### src/rtl/sat_mux_ctrl.sv
// Two-requester round-robin pass mux with an armed all-ones saturation burst.
// IDLE arbitrates; SAT forces y to all-ones for sat_len+1 cycles; RECOVER is one dead cycle.
module sat_mux_ctrl #(
  parameter int DW = 16,
  parameter int LW = 4
) (
  input  logic          clk,
  input  logic          rst_n,
  input  logic          req0,
  input  logic [DW-1:0] data0,
  input  logic          req1,
  input  logic [DW-1:0] data1,
  input  logic          sat_req,
  input  logic          arm,
  input  logic [LW-1:0] sat_len,
  output logic [DW-1:0] y,
  output logic          y_valid,
  output logic          gnt0,
  output logic          gnt1,
  output logic          sat_active,
  output logic [7:0]    sat_count,
  output logic [1:0]    dbg_state
);

  typedef enum logic [1:0] {
    IDLE    = 2'd0,
    SAT     = 2'd1,
    RECOVER = 2'd2
  } state_t;

  state_t        state;
  logic [LW-1:0] cnt;
  logic          prio;   // 0: requester 0 wins a tie, 1: requester 1 wins
  logic          pick0;
  logic          pick1;

  assign dbg_state = state;

  // Handshake: reqk is held until gntk pulses; the grant pulse and datak
  // (sampled on the granting edge) appear together on the cycle after the grant.
  always_comb begin
    pick0 = 1'b0;
    pick1 = 1'b0;
    if (req0 && (!req1 || !prio)) pick0 = 1'b1;
    else if (req1)                pick1 = 1'b1;
  end

  always_ff @(posedge clk or negedge rst_n) begin
    if (!rst_n) begin
      state      <= IDLE;
      cnt        <= '0;
      prio       <= 1'b0;
      y          <= '0;
      y_valid    <= 1'b0;
      gnt0       <= 1'b0;
      gnt1       <= 1'b0;
      sat_active <= 1'b0;
      sat_count  <= 8'd0;
    end else begin
      gnt0 <= 1'b0;
      gnt1 <= 1'b0;
      case (state)
        IDLE: begin
          if (sat_req && arm) begin
            state      <= SAT;
            cnt        <= sat_len;
            y          <= '1;
            y_valid    <= 1'b1;
            sat_active <= 1'b1;
          end else begin
            y_valid <= pick0 | pick1;
            if (pick0) begin
              y    <= data0;
              gnt0 <= 1'b1;
              prio <= 1'b1;
            end else if (pick1) begin
              y    <= data1;
              gnt1 <= 1'b1;
              prio <= 1'b0;
            end
          end
        end
        SAT: begin
          if (!arm || cnt == '0) begin
            state      <= RECOVER;
            y_valid    <= 1'b0;
            sat_active <= 1'b0;
            if (arm && sat_count != 8'hFF) sat_count <= sat_count + 8'd1;
          end else begin
            cnt <= cnt - LW'(1);
          end
        end
        RECOVER: begin
          // The dead cycle is the one spent in RECOVER; its closing edge already
          // arbitrates passes (never saturation) so a waiting requester lands next.
          state   <= IDLE;
          y_valid <= pick0 | pick1;
          if (pick0) begin
            y    <= data0;
            gnt0 <= 1'b1;
            prio <= 1'b1;
          end else if (pick1) begin
            y    <= data1;
            gnt1 <= 1'b1;
            prio <= 1'b0;
          end
        end
        default: begin
          state      <= IDLE;
          y_valid    <= 1'b0;
          sat_active <= 1'b0;
        end
      endcase
    end
  end

endmodule
### config.mk
export PLATFORM = ihp-sg13g2
export DESIGN_NAME = sat_mux_ctrl
export DESIGN_NICKNAME = d
export VERILOG_FILES = /design/src/rtl/sat_mux_ctrl.sv
export SDC_FILE = /design/constraint.sdc
export NUM_CORES = 1
export LEC_CHECK = 0
export BUFFER_PORTS_ARGS = -buffer_cell sg13g2_buf_2
export CAP_MARGIN = 25
export CORE_AREA = 20 20 104 107
export CTS_BUF_LIST = sg13g2_buf_16
export CTS_CLUSTER_SIZE = 6
export DETAILED_ROUTE_END_ITERATION = 6
export DIE_AREA = 0 0 124 127
export PLACE_DENSITY = 0.9
export REMOVE_ABC_BUFFERS = 1
export SYNTH_ARGS = -nofsm -noshare
export SYNTH_HDL_FRONTEND = slang
export SYNTH_SLANG_ARGS = --single-unit
### constraint.sdc
create_clock -name clk -period 1.46 [get_ports clk]
set_input_delay 0.292 -clock clk [delete_from_list [all_inputs] [get_ports clk]]
set_output_delay 0.292 -clock clk [all_outputs]
set_load 0.02 [all_outputs]
==> results.yml <==
status:
  status: "finished clean"
final_layout:
  drive_gt1_frac: 0.281
  nets: 341
  final_core_util: 0.666
  syn_to_final_growth_pct: 32.3
  layout.cells.non_filler: 302
  diodes: 0
global_route:
  grt_use_total: 0.0713
  grt_max_degree: 9
  grt_first_pass_wirelength_um: 12400
  grt_overflow: 0
  antenna_found_initial: 0
  grt_pass1_vias: 1871
sta:
  fin_skew_ps: 3.58
  final.setup.tns_ps: 0
  fanout_violations: 0
  finalCriticalPeriod_ps: 1160
  hold_violations: 0
  rsz0062_at_grt: "no"
  setup_viol: 0
  worstMarginPinSlew_ps: 323
  drv_slew: 0
  fin_crit_sh: 0.797
  slew_headroom: 0.871
  timing.fmax_ghz: 0.859
power:
  power_frac_seq: 0.465
  power_switching_w: 0.000930
  vdd_drop_max_uv: 4380
  p_leak_nw: 183
  clockPowerShare: 0.328
  p_per_area_nw_per_um2: 816
  p_int_w: 0.00284
  finalPower_w: 0.00377
  swShare: 0.247
  p_comb_frac: 0.207
detailed_routing:
  via_count: 1799
  ant_nets: 0
  drt-total-wl_um: 8020
  drcViolationCount: 0
  drtIter0Drc: 81
  dr.pass1.iters: 4
  vias_per_cell: 5.96
  wl_per_cell_um: 26.6
setup_path:
  endpoint_kind: "flop"
  r2r-end: "sat_count[5]"
  worstPathRequired_ps: 1500
  crit_path_max_incr_delay_ps: 350
  cp_data_arrival_time_ps: 1210
  reg2reg_depth: 4
  worstSetupPathType: "flop to flop"
  reg2reg_setup_slack_ps: 300
  worst_path_max_delay_cell: "or4_1"
  cp-start-kind: "flop"
  cp_max_fo: 8
  r2r_start: "cnt[0]"
  cp_cell_sequence: "or4_1, nor3_2, and4_1, nor2_1"
synth:
  syn_area_per_cell_um2: 16.9
  netlist_instances: 207
  ys_types: 28
  yosys_warnings: 1
  ys_seq_elements: 35
  synth.yosys.seq_area_share: 0.491
  syn-cell-area_um2: 3490
job:
  maxCapViolCount: 0
cts:
  cts_tree: "built"
  clock-sinks: 35
  numCtsBuffers: 9
  clkLatencyLatePin_ps: 160
  cts.clk_slew.worst_paths_ps: 20
  cts_setup_buffers: 0
  root_buffer: "buf_16"
  htree_num_levels: 3
  clk_path_buf_depth: 2
  post_cts_resize_count: 0
  postCtsHoldBufs: 0
die:
  rows: 22
  die-area_um2: 15700
  fp.coreArea_um2: 6950
  ios: 72
  die_y_um: 127
  tap_cells: 0
  die_w_um: 124
  start_util: 0.503
min_path:
  min_to: "dbg_state[1]"
  hold_depth: 2
  min_path_type: "primary input to flop"
  hold_start: "arm"
place:
  hpwl_um: 6130
  gp_congestion: 0.577
  dp.cells: 288
  port_buffers: 71
==> placed cells by master, fill, tap and decap left out <==
master and instances:
o21ai_1 27, mux2_1 18, nor2b_1 3, nand3_1 3, a21o_1 18, a21oi_1 10
nand2_1 6, and4_1 2, nand3b_1 2, or2_1 2, inv_1 29, nor2_1 8
buf_1 21, xor2_1 1, nor4_1 2, xnor2_1 1, nand2b_1 1, nor3_1 2
nor2b_2 1, buf_2 71, nor3_2 2, and2_1 3, dfrbpq_1 35, or4_1 1
a22oi_1 18, nand4_1 4, buf_16 9, nand2_2 2
==> flip-flops by register name (all words and copies together), names as in the netlist <==
| signal | count |
|---|---|
| cnt | 4 |
| prio | 1 |
| gnt0 | 1 |
| gnt1 | 1 |
| sat_active | 1 |
| sat_count | 8 |
| y | 16 |
| dbg_state | 2 |
| y_valid | 1 |
==> kinds of logic (layout without fill, tap and decap cells) <==
family / Yosys count / count (layout) / synth area share
simple gates: 44 / 44 / 0.123
compound gates: 73 / 73 / 0.217
buf+inv: 35 / 130 / 0.0670
xor+xnor: 2 / 2 / 0.00831
mux: 18 / 18 / 0.0935
flops: 35 / 35 / 0.491
==> per-stage QoR <==
| stage | worst slack, ps | hold slack [ps] | area (um^2) |
|---|---|---|---|
| floorplan | 165 | 269 | 3390 |
| global placement | 272 | 287 | 4190 |
| detailed placement | 226 | 293 | 4190 |
| CTS | 299 | 272 | 4620 |
| global route | 246 | 280 | 4620 |
| finish | 296 | 285 | 4620 |
==> worst max path at each step <==
| stage | startpoint | endpoint | slack (ps) | cells past startpoint |
|---|---|---|---|---|
| 2_1_floorplan | dbg_state[0] | sat_count[5] | 160 | 4 |
| 3_3_place_gp | req1 | y[14] | 270 | 6 |
| 3_5_place_dp | req1 | y[14] | 230 | 6 |
| 4_1_cts | cnt[0] | sat_count[5] | 300 | 4 |
| 5_1_grt | cnt[0] | sat_count[5] | 250 | 4 |
| 6_report | cnt[0] | sat_count[5] | 300 | 4 |
==> layer usage <==
layer	global-route usage	vias to the layer above	routed length, um
Metal1	-	947	-
Metal2	0.184	824	4100
Metal3	0.111	28	3750
Metal4	0	0	170
Metal5	0	-	0
==> cell type report <==
type                            instances  area (um^2)
Clock buffer                            9          408
Clock inverter                          5         27.2
Fill cell                             326         2320
Inverter                               24          131
Multi-Input combinational cell        137         1550
Sequential cell                        35         1710
Timing Repair Buffer                   92          797
==> synthesized netlist by cell type <==
cell / instances / share of area
nand4_1: 4 / 0.012
buf_8: 1 / 0.0068
xnor2_1: 1 / 0.0042
nand3b_1: 2 / 0.0073
buf_2: 4 / 0.010
a21o_1: 18 / 0.065
nor3_1: 2 / 0.0052
and4_1: 2 / 0.0083
a22oi_1: 18 / 0.056
xor2_1: 1 / 0.0042
nor3_2: 2 / 0.0093
o21ai_1: 27 / 0.070
or2_1: 2 / 0.0052
or4_1: 1 / 0.0042
nor4_1: 2 / 0.0062
nand2_1: 6 / 0.012
nand3_1: 3 / 0.0078
buf_1: 6 / 0.012
and2_1: 3 / 0.0078
a21oi_1: 10 / 0.026
nor2b_2: 1 / 0.0036
nand2_2: 2 / 0.0062
inv_1: 24 / 0.037
dfrbpq_1: 35 / 0.49
nand2b_1: 1 / 0.0026
nor2b_1: 3 / 0.0078
mux2_1: 18 / 0.093
nor2_1: 8 / 0.017
==> worst max-delay path, delay by kind of cell, from the launching register on <==
family,cells,cell delay (ps)
flops,1,230
simple gates,4,820
==> power by group through the flow <==
stage,Sequential [W],Clock (W),Combinational (W)
6_report,0.00175,0.00124,0.000780
5_1_grt,0.00178,0.00130,0.000844
4_1_cts,0.00175,0.00125,0.000781
3_5_place_dp,0.00176,0,0.000772
3_3_place_gp,0.00175,0,0.000750
2_1_floorplan,0.00184,0,0.000338
No activity file was read; power rests on OpenSTA's default activity.
